[src/rtl/stim_capture_pkg.sv]
// Shared types and default sizing for the stimulus/capture controller.
// The state enum is shared so other blocks can decode controller state.
package stim_capture_pkg;

  localparam int NUM_CYCLES_DEF = 10;
  localparam int DATA_W_DEF     = 2;

  typedef enum logic [1:0] {
    IDLE       = 2'd0,
    DRIVE_WAIT = 2'd1,
    CAPTURE    = 2'd2,
    DONE       = 2'd3
  } state_t;

endpackage

[src/rtl/capture_buf.sv]
// Result store: one write port and one registered read port.
// The whole array clears on reset, so it maps to registers rather than block RAM.
module capture_buf #(
  parameter  int DEPTH  = 10,
  parameter  int DATA_W = 2,
  localparam int AW     = $clog2(DEPTH)
) (
  input  logic              clk,
  input  logic              rst_n,
  input  logic              wr_en,
  input  logic [AW-1:0]     wr_addr,
  input  logic [DATA_W-1:0] wr_data,
  input  logic [AW-1:0]     rd_addr,
  output logic [DATA_W-1:0] rd_data
);

  logic [DATA_W-1:0] mem_reg [DEPTH];
  logic [DATA_W-1:0] rd_data_reg;

  always_ff @(posedge clk or negedge rst_n) begin
    if (!rst_n) begin
      for (int i = 0; i < DEPTH; i++) mem_reg[i] <= '0;
    end else if (wr_en) begin
      mem_reg[wr_addr] <= wr_data;
    end
  end

  // Indices past the populated depth read back as zero; a same-edge write is not visible yet.
  always_ff @(posedge clk or negedge rst_n) begin
    if (!rst_n) begin
      rd_data_reg <= '0;
    end else if (32'(rd_addr) < DEPTH) begin
      rd_data_reg <= mem_reg[rd_addr];
    end else begin
      rd_data_reg <= '0;
    end
  end

  assign rd_data = rd_data_reg;

endmodule

[src/rtl/stim_capture_ctrl.sv]
// Drives a per-step stimulus bit into a registered child datapath and
// captures the child's response one cycle later, NUM_CYCLES times per run.
module stim_capture_ctrl
  import stim_capture_pkg::*;
#(
  parameter  int NUM_CYCLES = NUM_CYCLES_DEF,
  parameter  int DATA_W     = DATA_W_DEF,
  localparam int AW         = $clog2(NUM_CYCLES),
  localparam int CW         = $clog2(NUM_CYCLES + 1)
) (
  input  logic                  clk,
  input  logic                  rst_n,
  input  logic                  start,
  input  logic                  abort,
  input  logic [NUM_CYCLES-1:0] pattern,
  output logic                  a_o,
  input  logic [DATA_W-1:0]     b_i,
  output logic                  busy,
  output logic                  done,
  output logic [CW-1:0]         cap_count,
  input  logic [AW-1:0]         rd_addr,
  output logic [DATA_W-1:0]     rd_data
);

  state_t                state_reg, state_next;
  logic [NUM_CYCLES-1:0] pat_reg, pat_next;
  logic [AW-1:0]         step_reg, step_next;
  logic [CW-1:0]         cap_reg, cap_next;
  logic                  a_reg, a_next;
  logic                  wr_en;

  always_ff @(posedge clk or negedge rst_n) begin
    if (!rst_n) begin
      state_reg <= IDLE;
      pat_reg   <= '0;
      step_reg  <= '0;
      cap_reg   <= '0;
      a_reg     <= 1'b0;
    end else begin
      state_reg <= state_next;
      pat_reg   <= pat_next;
      step_reg  <= step_next;
      cap_reg   <= cap_next;
      a_reg     <= a_next;
    end
  end

  always_comb begin
    state_next = state_reg;
    pat_next   = pat_reg;
    step_next  = step_reg;
    cap_next   = cap_reg;
    a_next     = a_reg;
    wr_en      = 1'b0;
    case (state_reg)
      IDLE: begin
        if (start && !abort) begin
          pat_next   = pattern;
          step_next  = '0;
          cap_next   = '0;
          a_next     = pattern[0];
          state_next = DRIVE_WAIT;
        end
      end
      DRIVE_WAIT: begin
        if (abort) begin
          a_next     = 1'b0;
          state_next = IDLE;
        end else begin
          state_next = CAPTURE;
        end
      end
      CAPTURE: begin
        // The response to the current step is stored even when this edge aborts.
        wr_en    = 1'b1;
        cap_next = cap_reg + CW'(1);
        if (abort) begin
          a_next     = 1'b0;
          state_next = IDLE;
        end else if (step_reg == AW'(NUM_CYCLES - 1)) begin
          state_next = DONE;
        end else begin
          step_next  = step_reg + AW'(1);
          a_next     = pat_reg[step_reg + AW'(1)];
          state_next = DRIVE_WAIT;
        end
      end
      DONE: begin
        a_next     = 1'b0;
        state_next = IDLE;
      end
      default: begin
        a_next     = 1'b0;
        state_next = IDLE;
      end
    endcase
  end

  assign a_o       = a_reg;
  assign busy      = (state_reg != IDLE);
  assign done      = (state_reg == DONE);
  assign cap_count = cap_reg;

  capture_buf #(
    .DEPTH  (NUM_CYCLES),
    .DATA_W (DATA_W)
  ) u_capture_buf (
    .clk     (clk),
    .rst_n   (rst_n),
    .wr_en   (wr_en),
    .wr_addr (step_reg),
    .wr_data (b_i),
    .rd_addr (rd_addr),
    .rd_data (rd_data)
  );

endmodule

[config.mk]
export PLATFORM = asap7
export DESIGN_NAME = stim_capture_ctrl
export DESIGN_NICKNAME = d
export VERILOG_FILES = /design/src/rtl/stim_capture_pkg.sv /design/src/rtl/capture_buf.sv /design/src/rtl/stim_capture_ctrl.sv
export SDC_FILE = /design/constraint.sdc
export NUM_CORES = 1
export LEC_CHECK = 0
export ABC_AREA = 1
export BUFFER_PORTS_ARGS = -buffer_cell BUFx3_ASAP7_75t_R
export CAP_MARGIN = 20
export CORE_MARGIN = 1
export CORE_UTILIZATION = 55
export CORNER = BC
export CTS_BUF_LIST = BUFx16f_ASAP7_75t_R
export CTS_CLUSTER_SIZE = 14
export DETAILED_ROUTE_END_ITERATION = 8
export PLACE_DENSITY = 0.86
export SLEW_MARGIN = 10
export SYNTH_ARGS = -nofsm -noshare
export SYNTH_HDL_FRONTEND = slang
export SYNTH_SLANG_ARGS = --single-unit
[constraint.sdc]
# times in ps, capacitances in fF
create_clock -name clk -period 290 [get_ports clk]
set_input_delay 14.5 -clock clk [delete_from_list [all_inputs] [get_ports clk]]
set_output_delay 14.5 -clock clk [all_outputs]
set_load 2 [all_outputs]
Word level (Yosys, flattened, before mapping)
Cells that the tools add are included.

word-level totals
  bits in registers = 43
  memories kept = 0
  RAM bits = 0
  input bits = 20
  bits in read-only memories = 0
  output and inout bits = 9
  bits in latches = 0
  logic and storage cells = 69

cells by class
  magnitude comparators = 5
  add/sub/neg operators = 2
  multiplexer cells = 25
  bitwise logic cells = 2
  reduce and logical (&&, ||, !) cells = 10
  divide/modulo/power cells = 0
  shifts and indexed selects = 0
  equality and inequality tests = 9
  $mul = 0

operator list
  kind                 count
  $bwmux 20            1
  $mux 2               8
  $pmux 4 s2           2
  $mux 4               3
  $ge 5x5->1 const B   2
  $not 4->5            2
  $add 4x1->4 const B  2
  $bmux 2 s4           1
  $demux 2 s4          1
  $ne 2x2->1 const B   4
  $pmux 2 s4           1
  $mux 1               6
  $lt 4x5->1 const B   1
  $lt 5x1->1 const B   1
  $bmux 1 s4           1
  $eq 2x2->1 const B   2
  $eq 4x4->1 const B   1
  $lt 4x4->1 const B   1
  $pmux 1 s4           1
  $reduce_and 2->1     2
  $reduce_and 4->1     1
  $reduce_bool 2->1    2
  $ne 3x3->1 const B   1
  $reduce_and 3->1     1
  other kinds (4)      5

Longest topological paths before layout
Gate-level depths: netlist of the first run.

  depth in word-level cells = 6
  gate-level depth with buffers = 9
  depth with buffers taken out = 8

Cells and area by module
From an unflattened synthesis of the first run, not the netlist that was laid out.

unflattened totals
  cells, all modules = 294
  area, all modules = 39.220 um2

modules (own cells, without submodules)
  module             area an instance (um2)  times used  sequential area each (um2)  cells an instance
  capture_buf        19.931                  1           8.340                       147
  stim_capture_ctrl  19.289                  1           7.961                       147

Worst setup path after synthesis of the first run
No wires, ideal clock.

  kind = flip-flop to flip-flop
  start point = register step_reg[1]
  end point = register step_reg[1]
  arrival time = 154.5 ps
  setup time = 14.7 ps
  data required time = 275.3 ps
  path buffers = 1
  period minus slack after synthesis = 169.2 ps
  path slack = 120.8 ps
  stages on the path, launching flop included = 8
  cells stage by stage = DFFASRHQNx1 BUFx6f INVx2 NOR2x1 AND3x2 INVx2 NAND2x2 OA21x2

between the ends
  word-level cells in the longest chain between the ends = 4
  elaborated cells on any way between the ends = 7
  classes of those cells = add/sub: 1; eq/ne: 2; mux: 3; reduce/logical: 1

RTL lines
  element                   line                     text
  start: declaration        stim_capture_ctrl.sv:27  logic [AW-1:0] step_reg, step_next;
  start signal: assignment  stim_capture_ctrl.sv:42  step_reg <= step_next;
  $add 4x1->4               stim_capture_ctrl.sv:83  step_next = step_reg + AW'(1);
  $mux 4                    stim_capture_ctrl.sv:80  end else if (step_reg == AW'(NUM_CYCLES - 1)) begin
  $mux 4                    stim_capture_ctrl.sv:77  if (abort) begin
  $pmux 4 s2                stim_capture_ctrl.sv:55  case (state_reg)

Parallel ways exist; a longest one is shown, timed or not. The select of a mux whose other input is x is not followed.
A chain may end at the register's enable or synchronous reset.

Worst setup path after layout of the first run
  start point = register state_reg[0]
  end point = register step_reg[1]

between the ends
  word-level cells in the longest chain between the ends = 3
  elaborated cells on any way between the ends = 8
  classes of those cells = eq/ne: 4; mux: 1; reduce/logical: 3

RTL lines
  element                                                           line                     text
  start: declaration                                                stim_capture_ctrl.sv:25  state_t state_reg, state_next;
  start signal: assignment                                          stim_capture_ctrl.sv:40  state_reg <= state_next;
  $eq 2x2->1 or $logic_not 2->1 (tied branches)                     stim_capture_ctrl.sv:55
  $ne 2x2->1 (no source line) or $reduce_bool 2->1 (tied branches)  --
  $reduce_and 4->1 (no source line)                                 --

Parallel ways exist; a longest one is shown, timed or not.

==> run_results.csv, run 1 <==
group,metric,value,unit
place,dp_slack,85.4,ps
logic_synthesis,synth_simple_gate_area_share,26.0,%
hold_path,min-delay-start,"rd_addr[1]",
final_layout,regArea,16.3,um^2
logic_synthesis,async_reset_ff_share,100,%
logic_synthesis,synth_area_leader_cell,"DFFASRHQNx1",
die,start_util,56.4,%
sta,fin_skew,1.89,ps
critical_path,crit_arrival,225,ps
clock_network,clk_pin_slew,8,ps
final_layout,num-nets-final,355,
routing,drt-initial-drc-count,46,
critical_path,r2r-start,"state_reg[0]",
clock_network,clk_path_buf_depth,2,
grt,grt_pass1_vias,2246,
routing,wl_per_cell,1.40,um
logic_synthesis,synth_area_leaders,"DFFASRHQNx1 (47%), AO21x1 (13%), NOR2x1 (9.5%), NAND2x1 (6.5%), INVx1 (3.6%)",
clock_network,root_buffer,"BUFx16f",
critical_path,end_kind,"register",
power_and_ir_drop,p_int,0.434,mW
sta,setup_violations,0,
sta,tns,0,ps
logic_synthesis,synth_comb_area_leader,"simple AND/OR/NAND/NOR gates",
logic_synthesis,synth-xor-area-share,0.921,%
critical_path,critPathLaunchType,"register",
die,core_area,61.7,um^2
logic_synthesis,postSynthAreaPerCell,0.137,um^2
place,dp_hpwl,401,um
place,routabilityCongestion,0.550,
grt,grt_pass1_wl,965,um
routing,totalWireLength,552,um
critical_path,crit_start,"state_reg[0]",
power_and_ir_drop,p_per_area,14800,nW/um^2
clock_network,cts_buffers,5,
grt,track_usage,7.58,%
final_layout,nFillCells,336,
final_layout,fin_util,68.9,%
clock_network,htreeDepth,2,
final_layout,multiInputGateArea,16.2,um^2
die,rows,29,
logic_synthesis,ys_ff_latch,43,
power_and_ir_drop,power_frac_comb,24.2,%
critical_path,cp_max_fo,21,
power_and_ir_drop,power.total,0.630,mW
sta,min_period,208,ps
logic_synthesis,syn_inst,255,
routing,via_count,2309,
routing,drt_first_pass_iters,4,
run,drv_cap,0,
final_layout,fin_area,42.6,um^2
final_layout,diodes,0,
grt,grt_max_degree,44,
critical_path,crit_type,"register to register",
routing,viasPerCell,5.88,
final_layout,largest_reg_flops,20,
clock_network,clock_latency,31,ps
sta,timing.fmax,4800,MHz
logic_synthesis,netlist_area,34.8,um^2
sta,setup_slack,81.8,ps
final_layout,syn2layout_area_growth,22.2,%
clock_network,cts_tree,"done",
logic_synthesis,yosysUniqueCellTypes,27,
logic_synthesis,synth_fa_ha_area_share,0,%
logic_synthesis,synth_compound_area_share,19.6,%
logic_synthesis,synth_ff_type,"DFFASRHQNx1",
final_layout,drive_gt1_share,23.0,%
routing,ant_nets,0,
die,dieArea,99.1,um^2
logic_synthesis,synth_top_area_share,46.8,%
hold_path,min_path_type,"input port to register",
logic_synthesis,synth_most_common_cell,"AO21x1",
logic_synthesis,synth_warnings,1,
sta,slew_headroom,70.9,%
power_and_ir_drop,ir_drop,4480,uV
power_and_ir_drop,p_clk_share,38.9,%
run_status,outcome,"finished clean",
power_and_ir_drop,p_sw_share,31.2,%
die,chipWidth,9.96,um
grt,grt_remaining_overflow,0,
place,port_buffers,28,
die,boundaryPins,29,
power_and_ir_drop,p_sw,0.196,mW
power_and_ir_drop,cellLeakagePower,21.0,nW
die,fp.dieH,9.96,um
sta,maxSlewViolCount,0,
logic_synthesis,ys_seq_area_share,46.8,%
power_and_ir_drop,sequentialPowerShare,36.9,%
sta,rsz0062_at_grt,"false",
sta,tightest_slew,93.2,ps
routing,drc,0,
logic_synthesis,yosys-top-cells-count,"AO21x1 (50), DFFASRHQNx1 (43), NOR2x1 (38), INVx1 (29), NAND2x1 (26)",
clock_network,cts_sinks,43,
sta,final_hold_viol_count,0,
place,postPlaceCellArea,40.0,um^2
critical_path,required,307,ps
sta,finalCritPeriodShare,71.8,%
[cell type report]
cell class                      count  share of cell area (%)
Tap cell                           58                    3.97
Clock buffer                        5                    3.77
Tie cell                           43                    4.42
Timing Repair Buffer               40                    7.81
Clock inverter                      2                   0.274
Inverter                           32                    3.46
Sequential cell                    43                    38.3
Multi-Input combinational cell    170                    38.0
[critical path, cell delays in order (launching register included)]
cell and delay, ps:
DFFASRHQNx1 60, AND2x4 27, INVx4 6, NOR2x2 26, AO21x2 32, NAND2x2 17, OA21x2 20
[routing by layer]
layer | wire [um] | global-route usage, % | vias to the layer above | part of all wire [%]
M7 | 0 | 0 | - | 0
M6 | 0 | 0 | 0 | 0
M5 | 12 | 2.07 | 0 | 2.2
M4 | 53 | 2.65 | 17 | 9.6
M3 | 285 | 16.2 | 134 | 52
M2 | 200 | 15.8 | 1227 | 36
M1 | - | - | 931 | -
[power groups by stage]
stage	clock (mW)	combinational (mW)	sequential [mW]
4_1_cts	0.247	0.152	0.233
2_1_floorplan	0	0.134	0.225
6_report	0.245	0.152	0.233
3_3_place_gp	0	0.146	0.235
3_5_place_dp	0	0.148	0.235
5_1_grt	0.253	0.160	0.235
[path summary, 6_finish.rpt]
kind / end / slack [ps] / cells past startpoint
max in group asynchronous: step_reg[3] / 262 / 2
min in group asynchronous: u_capture_buf.mem_reg[14] / 8 / 2
hold / removal: u_capture_buf.rd_data[1] / 4 / 3
hold reg to reg: a_o / 49 / 3
setup reg to reg: step_reg[1] / 82 / 6
setup / recovery: step_reg[1] / 82 / 6
[per-stage QoR]
step / cells / hold WS (ps)
after floorplan: 297 / -2.40
after global placement: 374 / 28.3
after detailed placement: 374 / 28.5
after CTS: 393 / 3.84
after global routing: 393 / 3.17
final: 393 / 3.98
[logic make-up after synthesis]
kind of cell / after synthesis
compound gates: 72
flops: 43
other cells: 1
buf+inv: 41
simple gates: 96
xor+xnor: 2
[what timing repair did]
| item | in CTS | in global routing |
|---|---|---|
| hold buffers | 12 | 0 |
| resized for setup | 0 | 0 |
| setup buffers | 0 | 0 |
| hold endpoints to repair | 33 | 0 |
[layout by cell type (no fill, tap or decap), types with 4 or more instances in the layout]
cell type	instances
AO21x1	50
OAI21x1	9
NAND2x1	26
NOR2x1	38
INVx1	30
OA21x2	6
BUFx2	12
BUFx16f	5
AND2x2	9
NAND3x1	4
TIEHIx1	43
AND3x1	8
BUFx3	28
DFFASRHQNx1	43
Note: power is estimated with default switching activity, not from simulation.
==> inputs of run 2 (changes only) <==
--- a/config.mk
+++ b/config.mk
@@ -9,12 +9,12 @@
 export BUFFER_PORTS_ARGS = -buffer_cell BUFx3_ASAP7_75t_R
 export CAP_MARGIN = 20
 export CORE_MARGIN = 1
-export CORE_UTILIZATION = 55
+export CORE_UTILIZATION = 53
 export CORNER = BC
 export CTS_BUF_LIST = BUFx16f_ASAP7_75t_R
 export CTS_CLUSTER_SIZE = 14
 export DETAILED_ROUTE_END_ITERATION = 8
-export PLACE_DENSITY = 0.86
+export PLACE_DENSITY = 0.87
 export SLEW_MARGIN = 10
 export SYNTH_ARGS = -nofsm -noshare
 export SYNTH_HDL_FRONTEND = slang
==> constraint.sdc (replaced) <==
# times in ps, capacitances in fF
create_clock -name clk -period 170 [get_ports clk]
set_input_delay 8.5 -clock clk [delete_from_list [all_inputs] [get_ports clk]]
set_output_delay 8.5 -clock clk [all_outputs]
set_load 2 [all_outputs]
==> run 2 against run 1 <==
Effect of this change: the run now ends with hold timing unresolved; largest cell class unchanged; setup slack worse by 79 ps; combinational power increased by 100%; highest routed layer unchanged; critical endpoint unchanged; first-iteration DRC count decreased by 52%; clock skew increased by 0.13 ps.
==> run_results.csv, run 2 (synthesis results as in run 1) <==
group,metric,value,unit
place,dp_hpwl,427,um
routing,drt-initial-drc-count,22,
clock_network,root_buffer,"BUFx16f",
critical_path,cpPeakStageDelay,52,ps
die,rows,29,
power_and_ir_drop,power.total,1.12,mW
grt,grt_pass1_vias,2295,
final_layout,syn2layout_area_growth,30.6,%
routing,totalWireLength,608,um
clock_network,clk_path_buf_depth,2,
clock_network,htreeDepth,2,
grt,grt_remaining_overflow,0,
critical_path,reg2reg_slack,3,ps
die,fp.dieH,10.1,um
critical_path,cp_slowest_cell,"DFFASRHQNx1",
clock_network,cts_sinks,43,
place,dpl.cell_count,388,
power_and_ir_drop,cellLeakagePower,24.1,nW
critical_path,crit_arrival,185,ps
hold_path,min_path_type,"input port to async pin",
sta,tightest_slew,99.6,ps
final_layout,layoutNonFillerInstCount,426,
die,dieArea,102,um^2
sta,tns,0,ps
critical_path,critPathLaunchType,"register",
sta,fin_skew,2.03,ps
routing,wl_per_cell,1.43,um
final_layout,final_cell_mix,"BUFx3 (54), AO21x1 (50), DFFASRHQNx1 (43), TIEHIx1 (43), NOR2x1 (38)",
final_layout,drive_gt1_share,31.0,%
sta,hold-worst-slack,-0.184,ps
critical_path,path_buf_inv,1,
sta,slew_headroom,68.9,%
grt,track_usage,7.58,%
critical_path,path_cells,"AND2x4 -> INVx4 -> NOR2x2 -> AO21x2 -> NAND2x2 -> OA21x2",
final_layout,largest_reg_flops,20,
clock_network,cts_buffers,5,
critical_path,required,188,ps
final_layout,final_common_cell,"BUFx3",
place,dp_slack,-0.974,ps
sta,timing.fmax,5980,MHz
clock_network,clk_pin_slew,9,ps
power_and_ir_drop,p_per_area,24700,nW/um^2
place,routabilityCongestion,0.569,
routing,wl_m4,60,um
sta,setup_violations,0,
routing,via_count,2523,
power_and_ir_drop,ir_drop,6800,uV
routing,drc,0,
critical_path,cp_max_fo,7,
sta,min_period,167,ps
sta,rsz0062_at_grt,"true",
die,chipWidth,10.1,um
sta,maxSlewViolCount,0,
die,core_area,63.0,um^2
clock_network,clock_latency,32,ps
die,start_util,55.3,%
routing,m3_length,325,um
run_status,violations,"hold timing",
grt,grt_pass1_wl,987,um
die,boundaryPins,29,
final_layout,diodes,0,
final_layout,num-nets-final,387,
grt,grt_max_degree,44,
critical_path,crit_type,"register to register",
place,port_buffers,28,
sta,setup_slack,2.88,ps
routing,viasPerCell,5.92,
routing,ant_nets,0,
critical_path,cp_top_family,"flip-flops",
routing,drt_first_pass_iters,3,
sta,final_hold_viol_count,1,
sta,finalCritPeriodShare,98.3,%
routing,wl_m2,212,um
critical_path,end_kind,"register",
run,drv_cap,0,
clock_network,cts_tree,"done",
run_status,outcome,"finished, violations left",
run 2: final timing paths:
check / from / to / cells past startpoint
min in group clk: pattern[4] / pat_reg[4] / 3
hold / removal: rst_n / u_capture_buf.mem_reg[12] / 2
setup / recovery: state_reg[1] / step_reg[1] / 6
max in group asynchronous: rst_n / pat_reg[1] / 2
hold reg to reg: a_o / a_o / 3
setup reg to reg: state_reg[1] / step_reg[1] / 6
run 2: layout make-up:
type	count	area (um^2)
clock buffers	5	1.60
inverters	32	1.52
well taps	58	1.69
repair buffers	72	6.04
multi-input cells	170	16.3
clock inverters	3	0.175
tie cells	43	1.88
fillers	298	17.5
flip-flops and latches	43	16.3
run 2: per-layer routing:
metal | GRT usage, % | part of all wire (%) | vias to the layer above
M7 | 0 | 0 | -
M6 | 0 | 0 | 0
M5 | 1.86 | 1.5 | 0
M4 | 2.60 | 9.9 | 16
M3 | 16.5 | 53 | 146
M2 | 15.9 | 35 | 1365
M1 | - | - | 996
run 2: timing repair:
item,CTS,global route
endpoints found under the setup margin,4,4
endpoints found under the hold margin,73,0
hold buffers,18,0
resized for setup,0,4
setup buffers,3,9
pin swaps,0,3
run 2: per-stage QoR:
step,area (um^2),util [%]
5_1_grt,45.5,72.2
6_report,45.5,72.2
2_1_floorplan,36.7,-
4_1_cts,44.5,70.7
3_3_place_gp,41.2,65.4
3_5_place_dp,41.2,65.4
run 2: power by group:
| part | switching (mW) | total (mW) | leakage [nW] | internal (mW) |
|---|---|---|---|---|
| registers | 0.0447 | 0.388 | 4.57 | 0.343 |
| logic | 0.154 | 0.309 | 17.8 | 0.156 |
| clock network | 0.154 | 0.427 | 1.73 | 0.273 |
==> inputs of run 3 (changes only) <==
--- a/config.mk
+++ b/config.mk
@@ -15,6 +15,7 @@
 export CTS_CLUSTER_SIZE = 14
 export DETAILED_ROUTE_END_ITERATION = 8
 export PLACE_DENSITY = 0.87
+export REMOVE_ABC_BUFFERS = 1
 export SLEW_MARGIN = 10
 export SYNTH_ARGS = -nofsm -noshare
 export SYNTH_HDL_FRONTEND = slang
==> run 3 against run 2 <==
Effect of this change: the run now ends clean; hold slack better by 0.74 ps; global-route usage increased by 0.53 points; sequential share of layout area increased by 0.16 points; count of clock-buffer cells in the layout unchanged; clock skew is 0.62 ps higher; sequential power about the same; power increased by 0.48%; via count down 2.4%; cell area is 0.45% lower; critical path type unchanged.
==> run_results.csv, run 3 (synthesis results as in run 1) <==
group,metric,value,unit
hold_path,min_path_type,"input port to register",
routing,via_count,2462,
run_status,outcome,"finished clean",
hold_path,min-delay-start,"pattern[2]",
power_and_ir_drop,cellLeakagePower,23.9,nW
critical_path,crit_arrival,185,ps
sta,maxSlewViolCount,0,
power_and_ir_drop,p_per_area,25000,nW/um^2
clock_network,cts_tree,"done",
grt,grt_pass1_vias,2464,
clock_network,htreeDepth,2,
critical_path,cp_max_fo,7,
power_and_ir_drop,power.total,1.13,mW
place,port_buffers,28,
run,drv_cap,0,
critical_path,end_kind,"register",
final_layout,final_cell_mix,"AO21x1 (50), BUFx3 (49), DFFASRHQNx1 (43), TIEHIx1 (43), NOR2x1 (38)",
place,routabilityCongestion,0.536,
hold_path,hold_path_depth,3,
critical_path,cp_slowest_cell,"DFFASRHQNx1",
hold_path,min_to,"pat_reg[2]",
clock_network,root_buffer,"BUFx16f",
critical_path,reg2reg_slack,2,ps
final_layout,num-nets-final,385,
routing,totalWireLength,628,um
critical_path,path_cells,"AND2x4 -> INVx4 -> NOR2x2 -> AO21x2 -> NAND2x2 -> OA21x2",
critical_path,required,187,ps
die,fp.dieH,10.1,um
die,rows,29,
die,start_util,55.3,%
routing,drt-initial-drc-count,25,
sta,finalCritPeriodShare,98.8,%
routing,wl_m2,209,um
critical_path,cpPeakStageDelay,53,ps
die,dieArea,102,um^2
routing,m3_length,348,um
grt,track_usage,8.11,%
routing,ant_nets,0,
place,dp_hpwl,452,um
clock_network,clk_pin_slew,10,ps
critical_path,r2r-end,"step_reg[1]",
sta,fin_skew,2.65,ps
grt,grt_pass1_wl,1060,um
critical_path,crit_type,"register to register",
sta,setup_slack,2.02,ps
grt,grt_max_degree,44,
place,dp_slack,0.882,ps
critical_path,r2r-start,"state_reg[1]",
routing,wl_m4,60,um
routing,drc,0,
clock_network,cts_buffers,5,
routing,wl_per_cell,1.48,um
sta,slew_headroom,70.1,%
sta,final_hold_viol_count,0,
final_layout,syn2layout_area_growth,30.0,%
sta,setup_violations,0,
final_layout,largest_reg_flops,20,
critical_path,critPathLaunchType,"register",
sta,timing.fmax,5950,MHz
sta,min_period,168,ps
sta,rsz0062_at_grt,"true",
clock_network,cts_sinks,43,
clock_network,clk_path_buf_depth,2,
final_layout,final_common_cell,"AO21x1",
routing,drt_first_pass_iters,2,
power_and_ir_drop,ir_drop,7350,uV
grt,grt_remaining_overflow,0,
die,boundaryPins,29,
sta,tightest_slew,95.8,ps
die,chipWidth,10.1,um
clock_network,clock_latency,33,ps
routing,viasPerCell,5.81,
die,core_area,63.0,um^2
final_layout,diodes,0,
critical_path,r2r_cells,6,
final_layout,drive_gt1_share,30.3,%
==> run 3: cell types whose count changed in the layout (fill, tap and decap cells not counted), moves of 2 or more <==
cell and delta:
BUFx2 +2, INVx2 -4, BUFx3 -5, INVx3 +2
==> run 3: layer usage <==
layer  GRT usage [%]  vias to the layer above  share of wire (%)
M7                 0                        -                  0
M1                 -                      992                  -
M4              2.92                       15                9.6
M2              16.2                     1331                 33
M6                 0                        0                  0
M3              18.4                      124                 55
M5              1.73                        0                1.4
==> run 3: area by class of cell <==
class / instances / area (um^2)
fillers: 317 / 17.7
multi-input cells: 170 / 16.2
flip-flops and latches: 43 / 16.3
well taps: 58 / 1.69
clock buffers: 5 / 1.60
repair buffers: 70 / 5.89
clock inverters: 3 / 0.233
tie cells: 43 / 1.88
inverters: 32 / 1.50
==> run 3: worst max-delay path by stage <==
stage / from / depth (start not counted) / end
final: state_reg[1] / 6 / step_reg[1]
after detailed placement: state_reg[0] / 6 / step_reg[1]
after floorplan: state_reg[0] / 6 / step_reg[1]
after CTS: step_reg[1] / 8 / a_o
after global routing: state_reg[1] / 6 / step_reg[1]
after global placement: step_reg[1] / 8 / a_o
==> run 3: stage by stage <==
stage          TNS (ps)  area [um^2]  std cells  util [%]  hold slack (ps)
3_3_place_gp          0         41.2        388      65.4             22.3
4_1_cts               0         44.5        416      70.7            0.415
6_report              0         45.3        424      71.9            0.553
2_1_floorplan      -193         35.8        288         -            -8.40
3_5_place_dp          0         41.2        388      65.4             22.6
5_1_grt           -3.08         45.3        424      71.9            0.410
==> run 3: critical path, delay by kind of cell, from the launching register on <==
family / cells / cell delay [ps]
buffers and inverters: 1 / 6
AO/OA/AOI/OAI: 2 / 44
flip-flops: 1 / 53
AND/OR/NAND/NOR: 3 / 47
==> run 3: repair_timing <==
| action | in CTS | in global routing |
|---|---|---|
| endpoints found under the hold margin | 74 | 2 |
| gates resized for setup | 0 | 2 |
| setup endpoints to repair | 1 | 6 |
| hold buffers | 18 | 2 |
| pin swaps | 0 | 1 |
| setup buffers | 2 | 6 |
| cloned | 0 | 0 |
==> run 3: report_power, final <==
part,leakage [nW],total (mW),switching (mW),internal [mW]
registers,4.57,0.389,0.0459,0.343
clock network,1.79,0.438,0.161,0.277
logic,17.5,0.303,0.153,0.150
total,23.9,1.13,0.360,0.770
